## config.mk

```make
export PLATFORM = asap7
export DESIGN_NAME = wb_rr_arbiter
export DESIGN_NICKNAME = d
export VERILOG_FILES = /design/src/rtl/wb_rr_arbiter.sv
export SDC_FILE = /design/constraint.sdc
export NUM_CORES = 1
export LEC_CHECK = 0
export BUFFER_PORTS_ARGS = -buffer_cell BUFx3_ASAP7_75t_R
export CORE_MARGIN = 2
export CORE_UTILIZATION = 36
export CORNER = TC
export DETAILED_ROUTE_END_ITERATION = 10
export PLACE_DENSITY = 0.83
export SLEW_MARGIN = 20
export SYNTH_ARGS = -nofsm -noshare
export SYNTH_HDL_FRONTEND = slang
export SYNTH_SLANG_ARGS = --single-unit
```

## constraint.sdc

```tcl
# times in ps, capacitances in fF
create_clock -name clk -period 210 [get_ports clk]
set_input_delay 21 -clock clk [delete_from_list [all_inputs] [get_ports clk]]
set_output_delay 21 -clock clk [all_outputs]
set_load 1 [all_outputs]
```

## src/rtl/wb_rr_arbiter.sv

```systemverilog
// N-master to 1-slave Wishbone round-robin arbiter; grant is held for the whole CYC.
// Optional bus-timeout watchdog enabled by defining WB_ARB_TIMEOUT_EN.
module wb_rr_arbiter #(
    parameter int NUM_M       = 2,
    parameter int ADR_W       = 30,
    parameter int DAT_W       = 32,
    parameter int TIMEOUT_CYC = 255
) (
    input  logic                       clk,
    input  logic                       reset,
    input  logic [NUM_M-1:0]           m_CYC,
    input  logic [NUM_M-1:0]           m_STB,
    input  logic [NUM_M-1:0]           m_WE,
    input  logic [NUM_M*ADR_W-1:0]     m_ADR,
    input  logic [NUM_M*DAT_W-1:0]     m_DAT_MOSI,
    input  logic [NUM_M*DAT_W/8-1:0]   m_SEL,
    input  logic [NUM_M*3-1:0]         m_CTI,
    input  logic [NUM_M*2-1:0]         m_BTE,
    output logic [NUM_M-1:0]           m_ACK,
    output logic [NUM_M-1:0]           m_ERR,
    output logic [NUM_M*DAT_W-1:0]     m_DAT_MISO,
    output logic                       s_CYC,
    output logic                       s_STB,
    output logic                       s_WE,
    output logic [ADR_W-1:0]           s_ADR,
    output logic [DAT_W-1:0]           s_DAT_MOSI,
    output logic [DAT_W/8-1:0]         s_SEL,
    output logic [2:0]                 s_CTI,
    output logic [1:0]                 s_BTE,
    input  logic                       s_ACK,
    input  logic                       s_ERR,
    input  logic [DAT_W-1:0]           s_DAT_MISO
);
    localparam int SEL_W = DAT_W / 8;
    localparam int GW    = (NUM_M > 1) ? $clog2(NUM_M) : 1;

    typedef enum logic {ST_IDLE, ST_BUSY} state_t;

    state_t          state_q, state_d;
    logic [GW-1:0]   grant_q, grant_d;
    logic [GW-1:0]   last_q, last_d;
    logic [NUM_M-1:0] req;
    logic            busy, g_cyc, g_stb, timeout_hit;

    // First requester at or after (last+1) mod NUM_M.
    function automatic logic [GW-1:0] rr_pick(input logic [NUM_M-1:0] r, input logic [GW-1:0] last);
        logic [GW-1:0] pick;
        logic          found;
        int            idx;
        pick  = '0;
        found = 1'b0;
        for (int k = 1; k <= NUM_M; k++) begin
            idx = (int'(last) + k) % NUM_M;
            if (!found && r[idx]) begin
                found = 1'b1;
                pick  = GW'(idx);
            end
        end
        return pick;
    endfunction

    assign req   = m_CYC & m_STB;
    assign busy  = (state_q == ST_BUSY);
    assign g_cyc = m_CYC[grant_q];
    assign g_stb = m_STB[grant_q];

`ifdef WB_ARB_TIMEOUT_EN
    localparam int TW = $clog2(TIMEOUT_CYC + 1);
    logic [TW-1:0] timer_q, timer_d;

    assign timeout_hit = busy && g_cyc && g_stb && !s_ACK && !s_ERR
                         && (timer_q == TW'(TIMEOUT_CYC - 1));

    always_comb begin
        timer_d = '0;
        if (busy && g_cyc && g_stb && !s_ACK && !s_ERR && !timeout_hit)
            timer_d = timer_q + 1'b1;
    end

    always_ff @(posedge clk) begin
        if (reset) timer_q <= '0;
        else       timer_q <= timer_d;
    end
`else
    assign timeout_hit = 1'b0;
`endif

    always_comb begin
        state_d = state_q;
        grant_d = grant_q;
        last_d  = last_q;
        case (state_q)
            ST_IDLE: begin
                if (|req) begin
                    grant_d = rr_pick(req, last_q);
                    state_d = ST_BUSY;
                end
            end
            default: begin
                if (!g_cyc || timeout_hit) begin
                    last_d  = grant_q;
                    state_d = ST_IDLE;
                end
            end
        endcase
    end

    always_ff @(posedge clk) begin
        if (reset) begin
            state_q <= ST_IDLE;
            grant_q <= '0;
            last_q  <= GW'(NUM_M - 1);
        end else begin
            state_q <= state_d;
            grant_q <= grant_d;
            last_q  <= last_d;
        end
    end

    always_comb begin
        s_CYC      = 1'b0;
        s_STB      = 1'b0;
        s_WE       = 1'b0;
        s_ADR      = '0;
        s_DAT_MOSI = '0;
        s_SEL      = '0;
        s_CTI      = '0;
        s_BTE      = '0;
        m_ACK      = '0;
        m_ERR      = '0;
        m_DAT_MISO = '0;
        if (busy && g_cyc && !timeout_hit) begin
            s_CYC      = 1'b1;
            s_STB      = g_stb;
            s_WE       = m_WE[grant_q];
            s_ADR      = m_ADR[grant_q*ADR_W +: ADR_W];
            s_DAT_MOSI = m_DAT_MOSI[grant_q*DAT_W +: DAT_W];
            s_SEL      = m_SEL[grant_q*SEL_W +: SEL_W];
            s_CTI      = m_CTI[grant_q*3 +: 3];
            s_BTE      = m_BTE[grant_q*2 +: 2];
        end
        if (busy) begin
            m_DAT_MISO[grant_q*DAT_W +: DAT_W] = s_DAT_MISO;
            // Responses count only against the master's own strobe, so a final
            // ACK arriving as CYC drops still reaches it.
            if (g_stb) begin
                m_ACK[grant_q] = s_ACK;
                m_ERR[grant_q] = s_ERR;
            end
            if (timeout_hit) m_ERR[grant_q] = 1'b1;
        end
    end
endmodule

```

# Word-level counts from Yosys, hierarchy flattened
# Cells that the tools add are included.
# op_classes
addsub,3
reduce_logical,7
mux,35
bitwise,8
n_mul,2
order_cmp,4
shifts,7
# ops
cell,n
AND 64 bit,1
2-to-1 mux 64 bit,1
variable shift 32 x 34 -> 64 bit (first input constant),1
variable part select 32 x 34 -> 64 bit,1
variable part select 64 x 7 -> 32 bit,1
variable part select 60 x 7 -> 30 bit,1
negator 6 -> 34 bit,1
2-to-1 mux 32 bit,1
2-to-1 mux 30 bit,1
2-to-1 mux 1 bit,24
2-to-1 mux 2 bit,5
variable part select 8 x 4 -> 4 bit,1
AND 2 bit,3
< comparator 2 x 3 -> 1 bit (second input constant),2
variable part select 6 x 4 -> 3 bit,1
multiplier 1 x 4 -> 5 bit (second input constant),1
2-to-1 mux 4 bit,1
AND reduction 2 bit,2
variable part select 4 x 3 -> 2 bit,1
logical AND 1 bit,3
multiplier 1 x 2 -> 3 bit (second input constant),1
2-to-1 mux 3 bit,1
adder 1 bit (second input constant),2
AND 1 bit (first input constant),2
other kinds (6),7
# word_totals
output_inout_bits,142
input_bits,184
register_bits,3
elab_cells,69

# Depth between registers and ports, before layout
# Gate-level depths: netlist of run 1.
# depth
ltp_word,11
mapped_depth,5
mapped_depth_nobuf,4

# Worst setup path after synthesis of run 1
# OpenSTA, ideal clock, no wires.
# synth_path
path_kind,register to output
start,register state_q (netlist: busy)
end,output port m_DAT_MISO[25]
stages_incl_launch_ff,5
t_required_ps,189.0
n_path_buf,2
t_arrival_ps,174.3
setup_slack_ps,14.7
path_cell_list,DFFHQNx1 INVx3 BUFx3 BUFx3 AND3x1
# synth_between
elab_chain_len,1
# synth_rtl
element,line,source
from (decl),39,"state_t state_q, state_d;"
from (signal assigned),114,state_q <= state_d;
2-to-1 mux 64 bit,142,if (busy) begin
to (decl),21,"output logic [NUM_M*DAT_W-1:0] m_DAT_MISO,"
# Every way passes these cells.

# Final worst setup path of run 1
# layout_path
start,register grant_q
end,output port s_STB
# layout_between
elab_chain_len,4
word_cells_on_any_way,6
classes_between,mux: 5; reduce/logical: 1
# layout_rtl
element,line,source
from (decl),40,"logic [GW-1:0] grant_q, grant_d;"
from (signal assigned),115,grant_q <= grant_d;
2-to-1 mux 1 bit (implied by the code) (2 in series),64,assign g_cyc = m_CYC[grant_q];
logical AND 1 bit,132,if (busy && g_cyc && !timeout_hit) begin
2-to-1 mux 1 bit (*),132,
to (decl),23,"output logic s_STB,"
# Every way passes the cells marked *; elsewhere a longest branch is shown, timed or not. The select of a mux whose other input is x is not followed.

==> results of run 1 <==
tightest hold or removal path: stages:
cell and delay, ps:
BUFx3 13, OR3x1 14, NAND2x1 7
registers in the layout, indices dropped and copies added (netlist names):
name / cells
last_q: 1
grant_q: 1
busy: 1
final cells by class:
| type | count | area (sq um) | share of cell area, % |
|---|---|---|---|
| clock buffer | 4 | 0.292 | 0.456 |
| sequential | 3 | 0.889 | 1.39 |
| inverter | 3 | 0.175 | 0.274 |
| tap | 70 | 2.04 | 3.19 |
| timing repair buffer | 350 | 33.0 | 51.7 |
| multi-input combinational | 304 | 27.5 | 43.0 |
synthesized netlist by cell type:
master and instances:
AND3x1 62, BUFx12f 4, AOI21x1 1, DFFHQNx1 3, BUFx3 14, BUFx6f 11, INVx1 2, AO21x2 1
AND3x2 47, AO21x1 73, AND4x1 1, NOR2x1 2, AND2x2 108, OR3x1 1, NAND2x1 3, OA21x2 3
OAI21x1 2, BUFx2 11, BUFx4f 2, INVx3 1
stage by stage:
stage	TNS (ps)	std cells	hold slack [ps]	util [%]	cell area (sq um)
floorplan	0	352	29.3	-	33.4
global placement	-1606	720	42.4	67.8	61.2
detailed placement	-1708	720	42.5	67.8	61.2
CTS	-6660	725	7.51	68.2	61.6
global route	-8261	734	9.60	70.8	63.9
finish	-7323	734	7.68	70.8	63.9
per-layer routing:
layer  vias up  GRT usage (%)
M1        1826              -
M7           -              0
M5           0           9.12
M2        2180           17.1
M6           0              0
M3         515           17.0
M4         160           14.7
power groups by stage:
stage | Clock (mW) | Sequential (mW) | Combinational (mW)
after floorplan | 0 | 0.0220 | 0.186
after global placement | 0 | 0.0221 | 0.306
after detailed placement | 0 | 0.0221 | 0.309
after CTS | 0.0281 | 0.0218 | 0.311
after global routing | 0.0294 | 0.0219 | 0.349
final | 0.0277 | 0.0218 | 0.335
logic make-up after synthesis:
family,synth area share (%)
DFF,2.62
AOI/OAI and AO/OA,21.4
and+or+nand+nor,60.8
buffers and inverters,15.2
final timing paths:
kind | from | to | depth (start not counted)
worst max-delay path | grant_q | s_STB | 6
worst min-delay path | reset | grant_q | 3
worst max register to register | grant_q | busy | 6
worst min register to register | last_q | grant_q | 2
what timing repair did:
| action | 4_1_cts | 5_1_grt |
|---|---|---|
| resized for setup | 1 | 9 |
| setup buffers | 1 | 3 |
| pin swaps | 1 | 9 |
| setup endpoints to repair | 143 | 143 |
| gates cloned | 0 | 6 |
==> results.txt, run 1 <==
status = finished, violations left
failing checks = negative setup slack
fin crit period = 277 ps
peak supply drop = 1.91 mV
RePlAce Congestion = 0.635
IO Pins = 326
vias in the first global route = 4596
CTS tree = built
post-synthesis cell type count = 20
dpl ws = -21.4 ps
DP Wirelength = 1610 um
Pre-antenna DRT Iters = 4
core area = 90.3 sq um
clock sink count = 3
Hold Path Class = primary input to register
Synth area leaders = AND2x2 28%, AO21x1 19%, AND3x1 16%
Worst EP required = 189 ps
final hold violations = 0
combinational share of power = 87.1%
drt initial violations = 85
drt drc = 0
hold buffers post-CTS = 0
WL M2 = 473 um
worst setup path category = register to primary output
die area = 186 sq um
Max-cap violations = 0
Pint = 0.254 mW
Die Height = 13.6 um
total wire length = 1890 um
Slew headroom = 75.0%
Post-DRT Antenna Nets = 0
Sw Share = 34.0%
Critical-path top delay cell = DFFHQNx2
Antenna Cells = 0
Layout area overhead = 91.5%
share of cells above drive strength 1 = 77.7%
crit-path max FO = 11
Clock power frac = 7.2%
power per cell area = 6010 nW/um^2
CTS clk-pin slew, worst paths = 9 ps
delay-heaviest family, CP = flip-flops
sequential fraction of design power = 5.7%
Warnings, synthesis = 1
Vias = 4681
area share of the largest cell type after synthesis = 28.3%
Seq/Total Area, Yosys = 2.62%
Chip Width = 13.6 um
Slew Viols, Final = 0
Placement Rows = 35
CP endpoint kind = primary output
setup violators final = 143
Static Leak = 80.6 nW
pin count of the biggest net entering global routing = 45
GRT overflow = 0
worst path arrival time = 256 ps
syn_nets = 536
CTS buffer count = 3
Sw Pwr = 0.131 mW
cell chain of the critical path = AND2x2 > AO21x2 > BUFx6f > BUFx16f > AND3x1 > BUFx3
most frequent cells in the layout = 329 x BUFx3, 107 x AND2x2, 73 x AO21x1, 62 x AND3x1, 47 x AND3x2
r2r setup slk = -23 ps
max frequency = 3610 MHz
Pwr Total = 0.385 mW
Setup crit start kind = register
Syn Std Cell Area = 33.4 sq um
most common cell after layout, fill and taps aside = BUFx3
# nets final = 849
Buffers on Ports = 325
Total Routing Usage GR = 11.3%
unrepaired setup endpoints after global routing = yes
Mapped Cells = 352
Initial Utilization = 37.0%
Fillers = 549
M4 wire len = 493 um
uppermost layer routed = M5
synthesized flop and latch total = 3
Mapped Avg Cell Area = 0.0949 sq um
setup skew after layout = 1.13 ps
WL M3 = 653 um
Clock Latency Late Sink = 34 ps
post-route clock period utilization = 132%
CP bufs+invs = 3
drt wl/cell = 2.57 um
via/cell ratio = 6.38
Worst Tran Pin Value = 80.1 ps
Root Buffer = BUFx2
Max H-tree Level = 1
dominant cell type by area after synthesis = AND2x2
fin worst setup slack = -67.1 ps
global-route wire length before repair = 2600 um
clock buffer depth = 2
max incr delay on CP = 72 ps
Note: power is estimated with default switching activity, not from simulation.
==> run 2: changes to the inputs <==
--- a/config.mk
+++ b/config.mk
@@ -5,6 +5,7 @@
 export SDC_FILE = /design/constraint.sdc
 export NUM_CORES = 1
 export LEC_CHECK = 0
+export ABC_AREA = 1
 export BUFFER_PORTS_ARGS = -buffer_cell BUFx3_ASAP7_75t_R
 export CORE_MARGIN = 2
 export CORE_UTILIZATION = 36
@@ -15,3 +16,4 @@
 export SYNTH_ARGS = -nofsm -noshare
 export SYNTH_HDL_FRONTEND = slang
 export SYNTH_SLANG_ARGS = --single-unit
+export TNS_END_PERCENT = 5
==> results.txt, run 2 <==
status = finished, violations left (unchanged)
failing checks = negative setup slack (unchanged)
Static Leak = 85.0 nW (was 80.6 nW)
via/cell ratio = 6.45 (was 6.38)
top-count cell post-synth = AOI21x1 (was AND2x2)
Root Buffer = BUFx2 (unchanged)
Vias = 4776 (was 4681)
Async SR Flop Fraction = 0% (unchanged)
setup violators final = 142 (was 143)
Pwr Total = 0.404 mW (was 0.385 mW)
worst path arrival time = 248 ps (was 256 ps)
core area = 90.8 sq um (was 90.3 sq um)
Chip Width = 13.7 um (was 13.6 um)
IO Pins = 326 (unchanged)
Slew Viols, Final = 0 (unchanged)
CTS buffer count = 3 (unchanged)
post-synthesis cell type count = 18 (was 20)
most common cell after layout, fill and taps aside = BUFx3 (unchanged)
drt wl/cell = 2.61 um (was 2.57 um)
Setup crit start kind = register (unchanged)
sequential fraction of design power = 5.0% (was 5.7%)
RePlAce Congestion = 0.594 (was 0.635)
share of cells above drive strength 1 = 65.7% (was 77.7%)
Worst EP required = 189 ps (about the same)
setup skew after layout = 1.31 ps (was 1.13 ps)
peak supply drop = 2.79 mV (was 1.91 mV)
area share of the largest cell type after synthesis = 25.9% (was 28.3%)
worst setup path category = register to primary output (unchanged)
DP Wirelength = 1610 um (about the same)
dominant cell type by area after synthesis = AOI21x1 (was AND2x2)
CTS tree = built (unchanged)
total wire length = 1940 um (was 1890 um)
Mapped Avg Cell Area = 0.0967 sq um (was 0.0949 sq um)
CP endpoint kind = primary output (unchanged)
vias in the first global route = 4571 (was 4596)
Pint = 0.246 mW (was 0.254 mW)
Commonest cells post-synth = 75 x AOI21x1, 73 x AND2x2, 73 x NOR2x1, 65 x AND3x1, 27 x BUFx2 (was 108 x AND2x2, 73 x AO21x1, 62 x AND3x1, 47 x AND3x2, 14 x BUFx3)
clock sink count = 3 (unchanged)
Mapped Cells = 349 (was 352)
synthesized flop and latch total = 3 (unchanged)
Max H-tree Level = 1 (unchanged)
Syn Std Cell Area = 33.7 sq um (was 33.4 sq um)
WHS = 14.8 ps (was 7.68 ps)
pin count of the biggest net entering global routing = 51 (was 45)
global-route wire length before repair = 2740 um (was 2600 um)
Max-cap violations = 0 (unchanged)
max frequency = 3720 MHz (was 3610 MHz)
# nets final = 856 (was 849)
Initial Utilization = 37.1% (was 37.0%)
Placed Cells = 726 (was 720)
Warnings, synthesis = 1 (unchanged)
drt initial violations = 91 (was 85)
Layout area overhead = 106% (was 91.5%)
Clock Latency Late Sink = 35 ps (was 34 ps)
Clock power frac = 7.2% (about the same)
Antenna Cells = 0 (unchanged)
most frequent cells in the layout = 329 x BUFx3, 75 x AOI21x1, 72 x NOR2x1, 65 x AND3x1, 38 x AND2x4 (was 329 x BUFx3, 107 x AND2x2, 73 x AO21x1, 62 x AND3x1, 47 x AND3x2)
Slew headroom = 86.7% (was 75.0%)
crit-path max FO = 16 (was 11)
CTS clk-pin slew, worst paths = 11 ps (was 9 ps)
combinational share of power = 87.8% (was 87.1%)
unrepaired setup endpoints after global routing = yes (unchanged)
fin worst setup slack = -58.6 ps (was -67.1 ps)
post-route clock period utilization = 128% (was 132%)
Placement Rows = 35 (unchanged)
die area = 187 sq um (was 186 sq um)
Pre-antenna DRT Iters = 4 (unchanged)
Total Routing Usage GR = 11.5% (was 11.3%)
Finished Layout Cells = 741 (was 734)
Synth area leaders = AOI21x1 26%, AND2x2 19%, NOR2x1 19% (was AND2x2 28%, AO21x1 19%, AND3x1 16%)
Buffers on Ports = 325 (unchanged)
drt drc = 0 (unchanged)
syn_nets = 533 (was 536)
GRT overflow = 0 (unchanged)
Sw Share = 39.2% (was 34.0%)
clock buffer depth = 2 (unchanged)
Post-DRT Antenna Nets = 0 (unchanged)
design area = 69.5 sq um (was 63.9 sq um)
Worst Tran Pin Value = 42.6 ps (was 80.1 ps)
most common flop cell mapped by yosys = DFFHQNx1 (unchanged)
power per cell area = 5820 nW/um^2 (was 6010 nW/um^2)
Hold Path Class = primary input to register (unchanged)
Sw Pwr = 0.159 mW (was 0.131 mW)
Area after DPL = 63.6 sq um (was 61.2 sq um)
final hold violations = 0 (unchanged)
Die Height = 13.7 um (was 13.6 um)
Seq/Total Area, Yosys = 2.59% (was 2.62%)
fin crit period = 269 ps (was 277 ps)
[run 2: cell count changes in the layout (fill, tap and decap cells not counted), sizes merged]
cell,change
NOR2,+72
AND3,-44
NAND3,+3
AO21,-72
AND2,-35
INV,+1
OA21,-3
AND4,+3
AOI21,+74
BUF,+8
[run 2: cell families (layout without fill, tap and decap cells)]
family	after synthesis	after routing	synth area share [%]
DFF	3	3	2.59
and+or+nand+nor	223	223	58.8
buffers and inverters	44	366	11.5
AOI/OAI and AO/OA	79	79	27.1
[run 2: timing repair]
item                                   CTS  global route
setup buffers                            3             0
setup endpoints to repair              143           142
pin swaps                               58            20
endpoints found under the hold margin    2             0
hold buffers                             1             0
gates cloned                             4             3
resized for setup                       39            32
[run 2: layout make-up]
type                    count  area, sq um
fillers                   463         21.3
flip-flops and latches      3        0.889
repair buffers            358         34.7
well taps                  70         2.04
multi-input cells         302         31.3
clock buffers               4        0.292
inverters                   4        0.292
[run 2: worst max-delay path: stages (launching register included)]
cell,delay (ps)
DFFHQNx2,75
NOR2x2,18
NOR2x1,15
OAI21x1,14
BUFx6f,26
BUFx12f,23
NOR2x1,16
BUFx3,20
[run 2: power groups by stage]
| stage | logic (mW) | registers, mW | clock network, mW |
|---|---|---|---|
| final | 0.355 | 0.0204 | 0.0290 |
| after global routing | 0.369 | 0.0205 | 0.0300 |
| after CTS | 0.338 | 0.0204 | 0.0287 |
| after detailed placement | 0.310 | 0.0208 | 0 |
| after global placement | 0.306 | 0.0209 | 0 |
| after floorplan | 0.164 | 0.0196 | 0 |
[run 2: worst paths after layout]
kind / cells past startpoint / end / slack [ps] / start
setup / recovery: 7 / s_DAT_MOSI[3] / -59 / grant_q
hold / removal: 3 / grant_q / 15 / reset
setup reg to reg: 6 / busy / 12 / grant_q
hold reg to reg: 2 / grant_q / 68 / last_q
[run 2: through the flow]
stage	setup TNS (ps)	worst slack, ps	utilization (%)
3_3_place_gp	-1572	-26.3	70.0
6_report	-6189	-58.6	76.5
4_1_cts	-6034	-54.0	74.1
3_5_place_dp	-1831	-28.7	70.0
5_1_grt	-7039	-65.2	76.5
2_1_floorplan	0	5.29	-
[run 2: metal layers]
layer / wire length (um) / vias to the layer above / global-route usage (%)
M1: - / 1802 / -
M2: 549 / 2246 / 19.1
M3: 773 / 497 / 19.9
M4: 336 / 231 / 9.64
M5: 276 / 0 / 9.15
M6: 0 / 0 / 0
M7: 0 / - / 0
==> run 3: changes to the inputs <==
--- a/config.mk
+++ b/config.mk
@@ -7,11 +7,13 @@
 export LEC_CHECK = 0
 export ABC_AREA = 1
 export BUFFER_PORTS_ARGS = -buffer_cell BUFx3_ASAP7_75t_R
+export CELL_PAD_IN_SITES_DETAIL_PLACEMENT = 1
+export CELL_PAD_IN_SITES_GLOBAL_PLACEMENT = 1
 export CORE_MARGIN = 2
-export CORE_UTILIZATION = 36
+export CORE_UTILIZATION = 22
 export CORNER = TC
 export DETAILED_ROUTE_END_ITERATION = 10
-export PLACE_DENSITY = 0.83
+export PLACE_DENSITY = 0.81
 export SLEW_MARGIN = 20
 export SYNTH_ARGS = -nofsm -noshare
 export SYNTH_HDL_FRONTEND = slang
==> results.txt, run 3 (synthesized netlist as in run 2, its figures left out) <==
vias in the first global route = 4897 (was 4571)
pin count of the biggest net entering global routing = 65 (was 51)
fin worst setup slack = -74.9 ps (was -58.6 ps)
RePlAce Congestion = 0.595 (was 0.594)
r2r setup slk = 8 ps (was 12 ps)
setup skew after layout = 0.877 ps (was 1.31 ps)
Worst Hold Depth = 3 (unchanged)
Pwr Total = 0.401 mW (was 0.404 mW)
hold path startpoint = reset (unchanged)
Chip Width = 16.4 um (was 13.7 um)
M4 Use GR = 8.58% (was 9.64%)
delay-heaviest family, CP = buffers and inverters (was flip-flops)
DP Wirelength = 1750 um (was 1610 um)
drt initial violations = 90 (was 91)
Critical-path top delay cell = DFFHQNx2 (unchanged)
setup TNS = -7955 ps (was -6189 ps)
global-route wire length before repair = 2900 um (was 2740 um)
Finished Layout Cells = 757 (was 741)
die area = 268 sq um (was 187 sq um)
Fillers = 1112 (was 463)
M3 Use GR = 15.2% (was 19.9%)
CTS clk-pin slew, worst paths = 10 ps (was 11 ps)
Slew headroom = 84.9% (was 86.7%)
clock buffer depth = 2 (unchanged)
Max H-tree Level = 1 (unchanged)
failing checks = negative setup slack (unchanged)
max frequency = 3510 MHz (was 3720 MHz)
drt drc = 0 (unchanged)
Worst EP required = 189 ps (about the same)
clock sink count = 3 (unchanged)
Total Routing Usage GR = 8.77% (was 11.5%)
WHS = 4.40 ps (was 14.8 ps)
total wire length = 2050 um (was 1940 um)
unrepaired setup endpoints after global routing = yes (unchanged)
Hold Path Class = primary input to register (unchanged)
Placed Cells = 741 (was 726)
crit-path max FO = 40 (was 16)
Pre-antenna DRT Iters = 4 (unchanged)
core area = 150 sq um (was 90.8 sq um)
Most Crowded Layer GR = M3 (unchanged)
most common cell after layout, fill and taps aside = BUFx3 (unchanged)
share of cells above drive strength 1 = 65.2% (was 65.7%)
Hold EP = grant_q (unchanged)
fin crit period = 285 ps (was 269 ps)
drt wl/cell = 2.71 um (was 2.61 um)
Buffers on Ports = 325 (unchanged)
CP bufs+invs = 3 (unchanged)
post-route clock period utilization = 136% (was 128%)
R2R depth = 6 (unchanged)
worst setup path category = register to primary output (unchanged)
M2 Usage GRT = 14.2% (was 19.1%)
CTS buffer count = 3 (unchanged)
# nets final = 852 (was 856)
GRT overflow = 0 (unchanged)
Vias = 4634 (was 4776)
cell chain of the critical path = BUFx6f > BUFx12f > AND2x2 > AOI21x1 > NOR2x1 > BUFx3 (was NOR2x2 > NOR2x1 > OAI21x1 > BUFx6f > BUFx12f > NOR2x1 > BUFx3)
via/cell ratio = 6.12 (was 6.45)
most frequent cells in the layout = 330 x BUFx3, 75 x AOI21x1, 73 x NOR2x1, 65 x AND3x1, 51 x AND2x2 (was 329 x BUFx3, 75 x AOI21x1, 72 x NOR2x1, 65 x AND3x1, 38 x AND2x4)
IO Pins = 326 (unchanged)
Setup crit start kind = register (unchanged)
Placement Rows = 45 (was 35)
Clock Latency Late Sink = 44 ps (was 35 ps)
Slew Viols, Final = 0 (unchanged)
power per cell area = 5860 nW/um^2 (was 5820 nW/um^2)
Die Height = 16.4 um (was 13.7 um)
Root Buffer = BUFx4 (was BUFx2)
CTS tree = built (unchanged)
CP endpoint kind = primary output (unchanged)
Worst Tran Pin Value = 48.5 ps (was 42.6 ps)
Levels on crit path = 6 (was 7)
Max-cap violations = 0 (unchanged)
Static Leak = 81.7 nW (was 85.0 nW)
Layout area overhead = 102% (was 106%)
Antenna Cells = 0 (unchanged)
setup violators final = 142 (unchanged)
reg-to-reg critical path startpoint = grant_q (unchanged)
Post-DRT Antenna Nets = 0 (unchanged)
final hold violations = 0 (unchanged)
peak supply drop = 2.12 mV (was 2.79 mV)
worst path arrival time = 264 ps (was 248 ps)
status = finished, violations left (unchanged)
RR Endpoint = busy (unchanged)
max incr delay on CP = 74 ps (was 75 ps)
Initial Utilization = 22.6% (was 37.1%)
-- run 3: changes by cell type in the layout (fill, tap and decap cells not counted), moves of 3 or more --
cell | previous run | this run
BUFx4 | 0 | 3
BUFx6f | 13 | 10
AND2x4 | 38 | 22
BUFx2 | 5 | 2
AND2x2 | 35 | 51
-- run 3: report_power, final --
group          switching (mW)  internal [mW]  leakage [nW]
Clock                 0.00967         0.0299         0.426
Combinational           0.143          0.197          80.5
Sequential            0.00178         0.0189         0.721
-- run 3: final cells by class --
class,instances,area [sq um],area share [%]
tap,90,2.62,3.84
inverter,4,0.233,0.342
timing repair buffer,354,33.9,49.6
clock buffer,4,0.379,0.555
sequential,3,0.889,1.30
multi-input combinational,302,30.3,44.3
-- run 3: worst register-to-register path, delay by kind of cell, from the launching register on --
family	cells	stage delay [ps]
buffers and inverters	2	52
and+or+nand+nor	2	36
AOI/OAI and AO/OA	2	32
DFF	1	70
-- run 3: per-stage QoR --
stage	setup slack [ps]	utilization, %	area [sq um]
final	-74.9	45.7	68.3
after global routing	-79.3	45.7	68.3
after CTS	-65.7	44.8	67.1
after detailed placement	-33.4	42.5	63.5
after global placement	-30.0	42.5	63.5
after floorplan	5.29	-	33.7
-- run 3: worst max path at each step --
stage	start	to	slack (ps)
final	grant_q	s_SEL[3]	-75
after global routing	grant_q	s_ADR[1]	-79
after floorplan	grant_q	s_ADR[14]	5
after CTS	grant_q	s_SEL[3]	-66
after global placement	grant_q	s_ADR[2]	-30
after detailed placement	grant_q	s_SEL[3]	-33
-- run 3: layer usage --
metal	vias up	wire length [um]	share of wire [%]
M7	-	0	0
M6	0	0	0
M5	0	264	13
M4	180	392	19
M3	410	784	38
M2	2250	608	30
M1	1794	-	-
-- run 3: what timing repair did --
action / 4_1_cts / 5_1_grt
hold buffers: 1 / 0
gates resized for setup: 49 / 11
endpoints found under the setup margin: 142 / 142
pin swaps: 77 / 20
cloned: 5 / 2
endpoints found under the hold margin: 2 / 0
setup buffers: 4 / 0
